<file path="src/rtl/fifo_wr_arbiter.sv">
// -----------------------------------------------------------------------------
// fifo_wr_arbiter
//
// Round-robin write arbiter that shares a single synchronous FIFO write port
// among NUM_REQ producers. One producer owns the port at a time for a burst of
// up to BURST_MAX beats. A full FIFO stalls the burst without ending it. When
// the burst ends, the next owner is chosen in the same cycle, so back-to-back
// bursts have no idle bubble.
//
// Parameters
//   NUM_REQ    number of requesters (>= 2)
//   DATA_W     data width, equal to the FIFO data width
//   BURST_MAX  beats per grant before forced re-arbitration (>= 1)
//
// Ports
//   clk           in   rising-edge clock
//   reset_i       in   asynchronous, active-low reset
//   req_i         in   per-requester write request (level, held until granted)
//   data_i        in   packed producer data, slice k belongs to requester k
//   gnt_o         out  one-hot beat accept (combinational)
//   fifo_full_i   in   FIFO full flag
//   fifo_wr_en_o  out  FIFO write enable
//   fifo_data_o   out  FIFO write data
//   owner_o       out  current burst owner (meaningful while busy_o is high)
//   busy_o        out  a burst is in progress
// -----------------------------------------------------------------------------
module fifo_wr_arbiter #(
  parameter int NUM_REQ   = 4,
  parameter int DATA_W    = 3,
  parameter int BURST_MAX = 4
) (
  input  logic                       clk,
  input  logic                       reset_i,
  input  logic [NUM_REQ-1:0]         req_i,
  input  logic [NUM_REQ*DATA_W-1:0]  data_i,
  output logic [NUM_REQ-1:0]         gnt_o,
  input  logic                       fifo_full_i,
  output logic                       fifo_wr_en_o,
  output logic [DATA_W-1:0]          fifo_data_o,
  output logic [$clog2(NUM_REQ)-1:0] owner_o,
  output logic                       busy_o
);

  localparam int OW = $clog2(NUM_REQ);
  localparam int CW = $clog2(BURST_MAX) + 1;

  localparam logic [0:0] S_IDLE = 1'b0;
  localparam logic [0:0] S_BUSY = 1'b1;

  logic [0:0]    r_state;
  logic [OW-1:0] r_owner;
  logic [OW-1:0] r_last;
  logic [CW-1:0] r_beat_cnt;

  logic              w_busy;
  logic              w_beat;
  logic              w_end;
  logic              w_found;
  logic [OW-1:0]     w_win;
  logic [OW-1:0]     w_base;
  logic [DATA_W-1:0] w_slice [NUM_REQ];

  assign w_busy = (r_state == S_BUSY);

  // A beat needs the owner still requesting and room in the FIFO. A full FIFO
  // only stalls; it never counts as the end of a burst.
  assign w_beat = w_busy & req_i[r_owner] & ~fifo_full_i;
  assign w_end  = w_busy & ((w_beat & (r_beat_cnt == CW'(BURST_MAX - 1)))
                            | ~req_i[r_owner]);

  // Search starts after the last owner when idle and after the current owner
  // when a burst ends. The current owner is searched last, so a sole
  // requester wins again.
  assign w_base = w_busy ? r_owner : r_last;

  always_comb begin
    // NOTE: every combinational output gets a default before any conditional
    // assignment; otherwise a path that skips the assignment infers a latch.
    logic [OW-1:0] idx;
    w_found = 1'b0;
    w_win   = '0;
    idx     = '0;
    // Walk from the farthest candidate to the nearest so the nearest
    // requesting index is the one left in w_win.
    for (int k = NUM_REQ; k >= 1; k--) begin
      idx = OW'((int'(w_base) + k) % NUM_REQ);
      if (req_i[idx]) begin
        w_found = 1'b1;
        w_win   = idx;
      end
    end
  end

  always_comb begin
    for (int k = 0; k < NUM_REQ; k++) begin
      w_slice[k] = data_i[k*DATA_W +: DATA_W];
    end
  end

  always_comb begin
    gnt_o = '0;
    if (w_beat) begin
      gnt_o[r_owner] = 1'b1;
    end
  end

  assign fifo_wr_en_o = |gnt_o;
  assign fifo_data_o  = w_busy ? w_slice[r_owner] : '0;
  assign owner_o      = r_owner;
  assign busy_o       = w_busy;

  always_ff @(posedge clk or negedge reset_i) begin
    if (!reset_i) begin
      // Requester NUM_REQ-1 is marked as the last owner, so requester 0 has
      // top priority after reset. Any burst in flight is abandoned.
      r_state    <= S_IDLE;
      r_owner    <= '0;
      r_last     <= OW'(NUM_REQ - 1);
      r_beat_cnt <= '0;
    end else begin
      // NOTE: sequential state uses non-blocking assignments only, so every
      // register samples values from before the edge, whatever order the
      // statements appear in.
      case (r_state)
        S_IDLE: begin
          if (w_found) begin
            r_state    <= S_BUSY;
            r_owner    <= w_win;
            r_beat_cnt <= '0;
          end
        end
        default: begin
          if (w_end) begin
            r_last     <= r_owner;
            r_beat_cnt <= '0;
            if (w_found) begin
              r_owner <= w_win;
            end else begin
              r_state <= S_IDLE;
            end
          end else if (w_beat) begin
            r_beat_cnt <= r_beat_cnt + CW'(1);
          end
        end
      endcase
    end
  end

endmodule

</file>
<file path="config.mk">
export PLATFORM = ihp-sg13g2
export DESIGN_NAME = fifo_wr_arbiter
export DESIGN_NICKNAME = d
export VERILOG_FILES = /design/src/rtl/fifo_wr_arbiter.sv
export SDC_FILE = /design/constraint.sdc
export NUM_CORES = 1
export LEC_CHECK = 0
export ABC_AREA = 1
export ABC_CLOCK_PERIOD_IN_PS = 1100
export CORE_AREA = 18 18 81 84
export DETAILED_ROUTE_END_ITERATION = 10
export DIE_AREA = 0 0 99 102
export DONT_BUFFER_PORTS = 1
export GPL_TIMING_DRIVEN = 0
export PLACE_DENSITY = 0.6
export SYNTH_ARGS = -nofsm -noshare
export SYNTH_HDL_FRONTEND = slang
export SYNTH_SLANG_ARGS = --single-unit
</file>
<file path="constraint.sdc">
create_clock -name clk -period 1.1 [get_ports clk]
set_input_delay 0.165 -clock clk [delete_from_list [all_inputs] [get_ports clk]]
set_output_delay 0.165 -clock clk [all_outputs]
set_load 0.01 [all_outputs]
</file>
### Yosys cells after proc, flatten, opt, wreduce, memory -nomap -nowiden

Index checks and enable logic that the tools add are counted.

| storage, ports and cells | value |
|---|---|
| ROM bits | 0 |
| memories | 0 |
| output and inout port bits | 11 |
| RAM bits | 0 |
| input port bits | 19 |
| word-level logic and storage cells | 68 |
| latch bits | 0 |
| register bits after elaboration | 8 |

| cells by class | value |
|---|---|
| magnitude comparators | 7 |
| $mul | 0 |
| shift operators | 0 |
| div/mod/pow operators | 0 |
| reduce and logical (&&, ||, !) cells | 5 |
| $add $sub $neg | 5 |
| bitwise logic cells | 8 |
| multiplexer cells | 36 |
| equality and inequality tests | 3 |

Operators by type and width:

| kind | number |
|---|---|
| 2-to-1 mux 3 bit | 7 |
| 2-to-1 mux 2 bit | 8 |
| < comparator 2 x 3 -> 1 bit (second input constant) | 5 |
| 2-to-1 mux 1 bit | 13 |
| binary-select mux 1 bit (select 2 bit) | 5 |
| binary-select mux 3 bit (select 2 bit) | 1 |
| adder 2 x 1 -> 2 bit (second input constant) | 2 |
| adder 2 bit (second input constant) | 2 |
| AND 1 bit | 4 |
| 2-to-1 mux 4 bit | 1 |
| AND reduction 2 bit | 2 |
| OR reduction 4 bit | 1 |
| adder 3 x 1 -> 3 bit (second input constant) | 1 |
| equality test 3 x 2 -> 1 bit (second input constant) | 1 |
| >= comparator 3 bit (second input constant) | 1 |
| inequality test 3 x 1 -> 1 bit (second input constant) | 1 |
| inverter 2 -> 3 bit | 1 |
| demux 1 bit (select 2 bit) | 1 |
| >= comparator 2 x 1 -> 1 bit (second input constant) | 1 |
| inequality test 2 x 1 -> 1 bit (second input constant) | 1 |
| inverter 1 bit | 2 |
| nonzero test 2 bit | 1 |
| logical AND 1 bit | 1 |
| bitwise OR 1 bit | 1 |

### Depth between registers and ports, before layout

Gate-level depths: netlist of the first run.

| depth | value |
|---|---|
| depth in word-level cells | 11 |
| gate-level depth with buffers | 13 |
| mapped depth without buffers | 13 |

### Least setup slack after synthesis of the first run

OpenSTA, ideal clock, no wires.

| path | value |
|---|---|
| kind | register to output |
| from | register r_owner[0] (netlist: owner_o[0]) |
| to | output port gnt_o[0] |
| setup slack | 0.043 ns |
| stages on the path, launching flop included | 9 |
| required time | 0.935 ns |
| path buffers | 0 |
| arrival | 0.892 ns |
| path through | dfrbpq_1 -> nand2_1 -> o21ai_1 -> nor3_2 -> nor2_2 -> inv_1 -> nor2_2 -> inv_2 -> nor2b_1 |

| on the way | value |
|---|---|
| word-level cells in the longest chain between the ends | 5 |
| elaborated cells between the ends (all ways) | 10 |
| classes of those cells | 2 x order compare; 5 x mux; 2 x bitwise; 1 x reduce/logical |

Ends and longest elaborated chain:

| what | line | text |
|---|---|---|
| start, declared | 51 | `logic [OW-1:0] r_owner;` |
| start signal, assigned | 128 | `r_owner <= w_win;` |
| start signal, assigned | 137 | `r_owner <= w_win;` |
| < comparator 2 x 3 -> 1 bit (not written as such), or another cell as far along | 103 | `gnt_o[r_owner] = 1'b1;` |
| logical AND 1 bit (not written as such) or 2-to-1 mux 1 bit (tied branches) | 103, 67 |  |
| 2-to-1 mux 1 bit (not written as such) or AND 1 bit (tied branches) | 103, 67 |  |
| demux 1 bit (select 2 bit) or AND 1 bit (tied branches) | 103, 67 |  |
| 2-to-1 mux 4 bit * | 102 | `if (w_beat) begin` |
| end, declared | 36 | `output logic [NUM_REQ-1:0] gnt_o,` |

Every way passes the cells marked *; elsewhere a longest branch is shown, timed or not. The select of a mux whose other input is x is not followed.

### Final worst setup path of the first run

| path | value |
|---|---|
| from | register r_owner[1] (netlist: owner_o[1]) |
| to | output port gnt_o[1] |

The elaborated chain is that of the path after synthesis.

==> results of run 1 <==
==> path summary, 6_finish.rpt <==
path	slack, ns	startpoint	endpoint
hold reg to reg	0.28	r_beat_cnt[2]$_DFFE_PN0P_	r_beat_cnt[2]$_DFFE_PN0P_
setup reg to reg	-0.03	owner_o[1]$_DFFE_PN0P_	r_beat_cnt[1]$_DFFE_PN0P_
min in group clk	0.17	req_i[1]	busy_o$_DFF_PN0_
max in group asynchronous	0.97	reset_i	r_last[1]$_DFFE_PN1P_
hold / removal	0.11	reset_i	r_beat_cnt[2]$_DFFE_PN0P_
setup / recovery	-0.12	owner_o[1]$_DFFE_PN0P_	gnt_o[1]
==> synth_stat cells <==
master and number:
a22oi_1 6, nor4_1 1, inv_2 3, nand2b_1 2
nand2_1 21, nand2_2 11, a21oi_2 1, dfrbpq_1 8
nor3_1 3, nor2b_1 4, nand3_1 4, inv_4 1
nor2_2 10, o21ai_1 6, a21oi_1 8, nor2_1 11
inv_1 13, xnor2_1 1, nor3_2 1
==> registers in the layout, summed over array words and instances, names as in the netlist <==
signal      flops
owner_o         2
busy_o          1
r_last          2
r_beat_cnt      3
==> cell families after synthesis <==
kind of cell / Yosys count
xor+xnor: 1
simple gates: 68
flops: 8
compound gates: 21
buf+inv: 17
==> area by class of cell <==
class                           instances  area [um^2]
Clock buffer                            3         27.2
Fill cell                             271         2470
Inverter                               17          112
Multi-Input combinational cell         90          902
Sequential cell                         8          397
Timing Repair Buffer                   13          103
==> layer usage <==
metal | global-route usage | vias up
Metal2 | 0.119 | 337
Metal3 | 0.0595 | 28
Metal4 | 0 | 0
Metal5 | 0 | -
Metal1 | - | 410
==> through the flow <==
step / setup TNS [ns] / hold WS, ns / setup WS (ns) / cells / utilization
floorplan: 0 / 0.258 / 0.0432 / 115 / -
global placement: -1.19 / 0.268 / -0.182 / 115 / 0.330
detailed placement: -1.32 / 0.268 / -0.198 / 115 / 0.330
CTS: -1.02 / 0.110 / -0.210 / 129 / 0.373
global route: -1.65 / 0.0924 / -0.232 / 131 / 0.385
finish: -0.485 / 0.107 / -0.118 / 131 / 0.385
==> where the power goes <==
part           switching [W]  internal (W)
logic               0.000635      0.000436
registers          0.0000965      0.000549
clock network      0.0000574     0.0000538
total               0.000789       0.00104
==> worst register-to-register path: cells and delay by family, from the launching register on <==
| kind | cells | stage delay, ns |
|---|---|---|
| AND/OR/NAND/NOR | 8 | 0.49 |
| flip-flops | 1 | 0.27 |
| buffers and inverters | 2 | 0.14 |
| AO/OA/AOI/OAI | 2 | 0.14 |
==> timing repair <==
item,in CTS,in global routing
gates resized for setup,16,7
endpoints found under the setup margin,15,15
pin swaps,19,13
cloned,0,0
setup buffers,16,5
==> results.toml, run 1 <==
[synthesis]
synth_compound_area_frac = 0.156
syn_area_mm2 = 0.00132
seq_area_frac_synth = 0.296
syn_nets = 134
synth_top_area_frac = 0.296
netlist_instances = 115
muxShareOfSynthArea = 0
yosysTopAreaCell = "dfrbpq_1"
synth-simple-area-share = 0.458
synth_comb_area_leader = "simple AND/OR/NAND/NOR gates"
avgSynthCellArea_um2 = 11.5
ys_types = 19
ys.warnings.count = 1
ys_seq_elements = 8
yosys.area_share.xor_xnor = 0.0110
synth_top_cells_by_area = "dfrbpq_1 (30%), nand2_1 (12%), nand2_2 (9.1%)"

[setup_path]
end_kind = "output port"
critPathBufInv = 3
critPathMaxFanout = 8
setup.worst_path.start_class = "flip-flop"
crit_chain = "inv_4 > nor2_2 > nand2_1 > o21ai_1 > nor3_2 > nor2_2 > inv_2 > nor2_2 > inv_4 > nor2_2"
cp_num_cells = 10
slowest_stage = "dfrbpq_2"
cp_common_cell = "nor2_2"
cp_top_family = "simple AND/OR/NAND/NOR gates"
required_ns = 0.94
crit_type = "flip-flop to output port"
rr_worst_depth = 12
cp.arrival_ns = 1.05
slowest_delay_ns = 0.27

[die]
initial_utilization = 0.330
tapCellCount = 0
die_area_mm2 = 0.0101
std_cell_rows = 17
die_w_um = 99
ioPinCount = 30
die_h_um = 102
core-area_mm2 = 0.00401

[timing]
fin_skew_ns = 0.00575
relSlewSlack = 0.879
finalCriticalPeriod_ns = 1.22
fanout_violations = 0
max_freq_mhz = 821
fin_ws_ns = -0.118
period_share = 1.11
drv_slew = 0
setup_viol = 6
rsz0062_at_grt = "yes"
hold_viol = 0
tightest_slew_ns = 0.304

[grt]
grt_pass1_vias = 766
grt.total_usage = 0.0432
gr-total-overflow = 0
grt_max_degree = 10
grt_pass1_wl_um = 4740
antenna_found_initial = 0

[cells_and_area]
drive_above_1_share = 0.405
fin_nets = 152
final_common_cell = "nand2_1"
finalInstanceArea_mm2 = 0.00154
layout_common_cells = "nand2_1 (17), nand2_2 (15), nor2_2 (14), inv_1 (12), buf_1 (11)"
area_growth_pct = 16.6
antenna_cells = 0

[place]
place_hpwl_um = 2340
portBuffers = 0
place_congestion = 0.471
place_area_mm2 = 0.00132

[routing]
drtIter0Drc = 84
firstDrtPassIters = 4
drc = 0
ant_nets = 0
wl_metal2_um = 1750
metal4_length_um = 149
top_layer = "Metal4"
drt-vias-per-instance = 5.92
dr_wl_metal3_um = 1120
post_drt_wl_per_cell_um = 23.0
wl_um = 3010
vias = 775

[clock_tree]
root_buffer = "buf_2"
cts_buffers = 3
tritoncts = "built"
clock_latency_ns = 0.15
cts.sinks = 8
clockBufferDepth = 2
hold_buffers = 0
path_clk_slew_ns = 0.05
h-tree-depth = 1

[job]
cap_violations = 0

[power]
p_per_area_mw_per_mm2 = 1190
p_leak_nw = 160
vdd_drop_max_v = 0.00760
p_total_w = 0.00183

[min_path]
hp-class = "input pin to asynchronous set/reset pin"

[outcome]
violations = "negative setup slack"
outcome = "finished with violations"
(Power assumes the default switching activity.)
==> inputs of run 2 (changes only) <==
==> constraint.sdc (replaced) <==
create_clock -name clk -period 1.1 [get_ports clk]
set_input_delay 0 -clock clk [delete_from_list [all_inputs] [get_ports clk]]
set_output_delay 0 -clock clk [all_outputs]
set_load 0.01 [all_outputs]
==> results.toml, run 2 (same netlist as run 1, synthesis figures left out) <==
[setup_path]
cp.arrival_ns = 1.16
crit_type = "flip-flop to flip-flop"
critPathMaxFanout = 8
required_ns = 1.13
crit_chain = "inv_4 > nor2_2 > nand2_1 > o21ai_1 > nor3_2 > nor2_2 > inv_2 > nor2_2 > inv_4 > buf_1 > a21oi_2"
end_kind = "flip-flop"
cp_common_cell = "nor2_2"
critPathBufInv = 4
cp_top_family = "simple AND/OR/NAND/NOR gates"
setup.worst_path.start_class = "flip-flop"
slowest_stage = "dfrbpq_2"
slowest_delay_ns = 0.26

[timing]
hold_viol = 0
period_share = 1.02
fanout_violations = 0
drv_slew = 0
setup_viol = 6
rsz0062_at_grt = "yes"
fin_ws_ns = -0.0255
final.setup.tns_ns = -0.0807
finalCriticalPeriod_ns = 1.13
relSlewSlack = 0.875
max_freq_mhz = 889
fin_skew_ns = 0.00644
tightest_slew_ns = 0.312

[cells_and_area]
final_common_cell = "nand2_1"
drive_above_1_share = 0.381
finalInstanceArea_mm2 = 0.00156
regMostFlops = "r_beat_cnt"
layout_common_cells = "nand2_1 (17), nand2_2 (15), nor2_2 (13), buf_1 (13), inv_1 (12)"
fin_nets = 155
largest_reg_flops = 3
fin_cells = 134
antenna_cells = 0
area_growth_pct = 17.8

[clock_tree]
clockBufferDepth = 2
root_buffer = "buf_2"
path_clk_slew_ns = 0.05
cts.sinks = 8
tritoncts = "built"
clock_latency_ns = 0.15
h-tree-depth = 1
cts_buffers = 3

[outcome]
outcome = "finished with violations"
violations = "negative setup slack"

[place]
place_congestion = 0.471
place_area_mm2 = 0.00132
dp_cells = 115
place_hpwl_um = 2340
portBuffers = 0

[grt]
grt_pass1_wl_um = 4950
grt.total_usage = 0.0450
antenna_found_initial = 0
grt_max_degree = 10
grt_pass1_vias = 793
gr-total-overflow = 0

[die]
core-area_mm2 = 0.00401
die_area_mm2 = 0.0101
die_h_um = 102
tapCellCount = 0
initial_utilization = 0.330
std_cell_rows = 17
die_w_um = 99
ioPinCount = 30

[routing]
wl_um = 3100
ant_nets = 0
drc = 0
post_drt_wl_per_cell_um = 23.1
firstDrtPassIters = 4
vias = 789
drt-vias-per-instance = 5.89
drtIter0Drc = 78

[job]
cap_violations = 0

[power]
vdd_drop_max_v = 0.00787
p_total_w = 0.00186
p_leak_nw = 157
p_per_area_mw_per_mm2 = 1190

[min_path]
hp-class = "input pin to flip-flop"
[run 2: metrics by stage]
stage          hold slack, ns  utilization  setup slack (ns)
2_1_floorplan          0.0328            -            0.0496
3_3_place_gp           0.0423        0.330            -0.110
3_5_place_dp           0.0434        0.330            -0.127
4_1_cts                0.0104        0.377           -0.0461
5_1_grt               0.00856        0.389            -0.155
6_report              0.00794        0.389           -0.0255
[run 2: layer usage]
metal,up-vias,track usage,wire length [um]
Metal3,25,0.0595,1130
Metal1,414,-,-
Metal4,0,0,66
Metal5,-,0,0
Metal2,350,0.127,1900
[run 2: power breakdown]
group	internal, W	switching (W)
registers	0.000549	0.0000975
clock network	0.0000538	0.0000580
logic	0.000450	0.000649
[run 2: final timing paths]
path / from / end / slack (ns) / cells past startpoint
setup / recovery: owner_o[1]$_DFFE_PN0P_ / r_beat_cnt[0]$_DFFE_PN0P_ / -0.03 / 11
hold / removal: req_i[1] / busy_o$_DFF_PN0_ / 0.008 / 2
setup reg to reg: owner_o[1]$_DFFE_PN0P_ / r_beat_cnt[0]$_DFFE_PN0P_ / -0.03 / 11
hold reg to reg: r_beat_cnt[2]$_DFFE_PN0P_ / r_beat_cnt[2]$_DFFE_PN0P_ / 0.28 / 1
max in group asynchronous: reset_i / r_last[1]$_DFFE_PN1P_ / 0.57 / 1
min in group asynchronous: reset_i / busy_o$_DFF_PN0_ / 0.50 / 1
[run 2: cell type report]
type / instances / area [um^2]
Fill cell: 276 / 2450
Multi-Input combinational cell: 90 / 893
Sequential cell: 8 / 397
Timing Repair Buffer: 16 / 129
Inverter: 17 / 112
Clock buffer: 3 / 27.2
[run 2: worst register-to-register path: stages (launching register included)]
cell      delay, ns
dfrbpq_2       0.26
inv_4          0.05
nor2_2         0.06
nand2_1        0.06
o21ai_1        0.05
nor3_2         0.08
nor2_2         0.09
inv_2          0.04
nor2_2         0.11
inv_4          0.06
buf_1          0.08
a21oi_2        0.06
[run 2: repair_timing]
item / CTS / global route
endpoints found under the hold margin: 8 / 0
setup buffers: 12 / 6
gates resized for setup: 16 / 6
endpoints found under the setup margin: 11 / 14
pin swaps: 10 / 13
hold buffers: 1 / 0
==> inputs of run 3 (changes only) <==
--- a/config.mk
+++ b/config.mk
@@ -5,14 +5,13 @@
 export SDC_FILE = /design/constraint.sdc
 export NUM_CORES = 1
 export LEC_CHECK = 0
-export ABC_AREA = 1
 export ABC_CLOCK_PERIOD_IN_PS = 1100
 export CORE_AREA = 18 18 81 84
 export DETAILED_ROUTE_END_ITERATION = 10
 export DIE_AREA = 0 0 99 102
 export DONT_BUFFER_PORTS = 1
 export GPL_TIMING_DRIVEN = 0
-export PLACE_DENSITY = 0.6
+export PLACE_DENSITY = 0.56
 export SYNTH_ARGS = -nofsm -noshare
 export SYNTH_HDL_FRONTEND = slang
 export SYNTH_SLANG_ARGS = --single-unit
==> results.toml, run 3 <==
[timing]
fin_ws_ns = 0.0256
relSlewSlack = 0.907
max_freq_mhz = 931
fanout_violations = 0
period_share = 0.977
tightest_slew_ns = 0.232
final.setup.tns_ns = 0
finalCriticalPeriod_ns = 1.07
fin_skew_ns = 0.00377
setup_viol = 0
drv_slew = 0
hold_viol = 0
rsz0062_at_grt = "yes"

[routing]
drtIter0Drc = 51
firstDrtPassIters = 3
ant_nets = 0
wl_um = 2420
vias = 525
metal4_length_um = 10
post_drt_wl_per_cell_um = 28.9
wl_metal2_um = 1480
dr_wl_metal3_um = 938
drt-vias-per-instance = 6.25
drc = 0

[synthesis]
yosysTopAreaCell = "dfrbpq_1"
ys.warnings.count = 1
synth-simple-area-share = 0.282
syn_nets = 91
ys_seq_elements = 8
yosys.area_share.xor_xnor = 0
syn_area_mm2 = 0.00117
muxShareOfSynthArea = 0.192
synth_common_cells = "dfrbpq_1 (8), nand2_1 (6), o21ai_1 (6), nand3_1 (5)"
synth_top_cells_by_area = "dfrbpq_1 (33%), mux4_1 (13%), mux2_1 (6.2%)"
seq_area_frac_synth = 0.335
netlist_instances = 72
synth_top_area_frac = 0.335
synth_compound_area_frac = 0.0961
synth_flop_cell = "dfrbpq_1"
avgSynthCellArea_um2 = 16.3
yosysMostFrequentCell = "dfrbpq_1"
synth_comb_area_leader = "simple AND/OR/NAND/NOR gates"
ys_types = 25

[clock_tree]
h-tree-depth = 1
cts.sinks = 8
path_clk_slew_ns = 0.05
cts_buffers = 3
clockBufferDepth = 2
tritoncts = "built"
root_buffer = "buf_2"
clock_latency_ns = 0.15

[setup_path]
cp_common_cell = "nand2_2"
slowest_delay_ns = 0.22
worstReg2RegStart = "owner_o[0]$_DFFE_PN0P_"
required_ns = 1.12
end_kind = "flip-flop"
cp_top_family = "flip-flops"
rr_worst_depth = 8
cp.arrival_ns = 1.10
slowest_stage = "dfrbpq_2"
critPathBufInv = 3
critPathMaxFanout = 6
crit_chain = "buf_16 > mux4_1 > nand2_2 > or2_1 > buf_8 > inv_8 > nand2_2 > o21ai_1"
crit_type = "flip-flop to flip-flop"
cp_num_cells = 8
worstSetupStartpoint = "owner_o[0]$_DFFE_PN0P_"
setup.worst_path.start_class = "flip-flop"

[die]
die_w_um = 99
std_cell_rows = 17
core-area_mm2 = 0.00401
die_h_um = 102
tapCellCount = 0
die_area_mm2 = 0.0101
ioPinCount = 30
initial_utilization = 0.292

[grt]
grt.total_usage = 0.0349
gr-total-overflow = 0
grt_max_degree = 9
grt_pass1_vias = 591
grt_pass1_wl_um = 3770
antenna_found_initial = 0

[min_path]
hp-start = "fifo_full_i"
hp-class = "input pin to flip-flop"
whs_path_depth = 3

[cells_and_area]
area_growth_pct = 23.3
final_common_cell = "o21ai_1"
antenna_cells = 0
regMostFlops = "r_beat_cnt"
fin_nets = 105
largest_reg_flops = 3
layout_common_cells = "o21ai_1 (6), nand2_2 (5), nand3_1 (5), dfrbpq_1 (5)"
drive_above_1_share = 0.274

[place]
portBuffers = 0
place_congestion = 0.501
place_hpwl_um = 2010
pre_cts_slack_ns = -0.361

[power]
p_per_area_mw_per_mm2 = 1140
p_leak_nw = 168
vdd_drop_max_v = 0.00835

[outcome]
outcome = "finished, final reports clean"

[job]
cap_violations = 0
[run 3: changes by cell type in the layout (fill, tap and decap cells not counted), moves of 8 or more]
cell and delta:
nor2_2 -13, inv_1 -8, nand2_2 -10, buf_1 -10, nand2_1 -14
[run 3: tightest hold or removal path, delay by kind of cell]
kind | cells | cell delay (ns)
and+or+nand+nor | 1 | 0.07
AOI/OAI and AO/OA | 2 | 0.12
[run 3: layout make-up]
cell class | count | area, um^2
clock buffer | 3 | 27.2
timing repair buffer | 9 | 154
sequential | 8 | 397
fill | 269 | 2570
multi-input combinational | 55 | 708
inverter | 5 | 39.9
buffer | 4 | 116
[run 3: where the power goes]
group / total [W] / internal [W] / switching (W)
logic: 0.000926 / 0.000562 / 0.000365
clock network: 0.000115 / 0.0000539 / 0.0000613
registers: 0.000609 / 0.000543 / 0.0000657
total: 0.00165 / 0.00116 / 0.000492
[run 3: routing by layer]
layer | GRT usage | part of all wire | vias up
Metal4 | 0 | 0.0041 | 0
Metal3 | 0.0487 | 0.39 | 2
Metal2 | 0.0959 | 0.61 | 233
Metal1 | - | - | 290
Metal5 | 0 | 0 | -
[run 3: kinds of logic (layout without fill, tap and decap cells)]
family                 after synthesis  in the layout
AOI/OAI and AO/OA                   11             11
buffers and inverters                9             21
DFF                                  8              8
muxes                                8              8
and+or+nand+nor                     36             36
[run 3: through the flow]
| step | instance area, um^2 | hold slack [ns] | power [W] | std cells | util |
|---|---|---|---|---|---|
| 4_1_cts | 1400 | 0.0671 | 0.00163 | 85 | 0.348 |
| 2_1_floorplan | 1170 | 0.0970 | 0.00122 | 72 | - |
| 3_5_place_dp | 1190 | 0.101 | 0.00134 | 75 | 0.297 |
| 5_1_grt | 1440 | 0.0687 | 0.00175 | 84 | 0.360 |
| 3_3_place_gp | 1170 | 0.101 | 0.00131 | 72 | 0.292 |
| 6_report | 1440 | 0.0709 | 0.00165 | 84 | 0.360 |
[run 3: worst paths after layout]
kind	endpoint	slack, ns
setup / recovery	r_beat_cnt[1]$_DFFE_PN0P_	0.03
hold / removal	r_beat_cnt[0]$_DFFE_PN0P_	0.07
setup reg to reg	r_beat_cnt[1]$_DFFE_PN0P_	0.03
hold reg to reg	r_beat_cnt[2]$_DFFE_PN0P_	0.30
max in group asynchronous	busy_o$_DFF_PN0_	0.57
min in group asynchronous	r_beat_cnt[1]$_DFFE_PN0P_	0.51
[run 3: repair_timing]
item	4_1_cts	5_1_grt
hold buffers	3	0
cloned	0	0
endpoints found under the setup margin	15	11
setup buffers	4	0
hold endpoints to repair	9	0
pin swaps	3	5
resized for setup	15	11
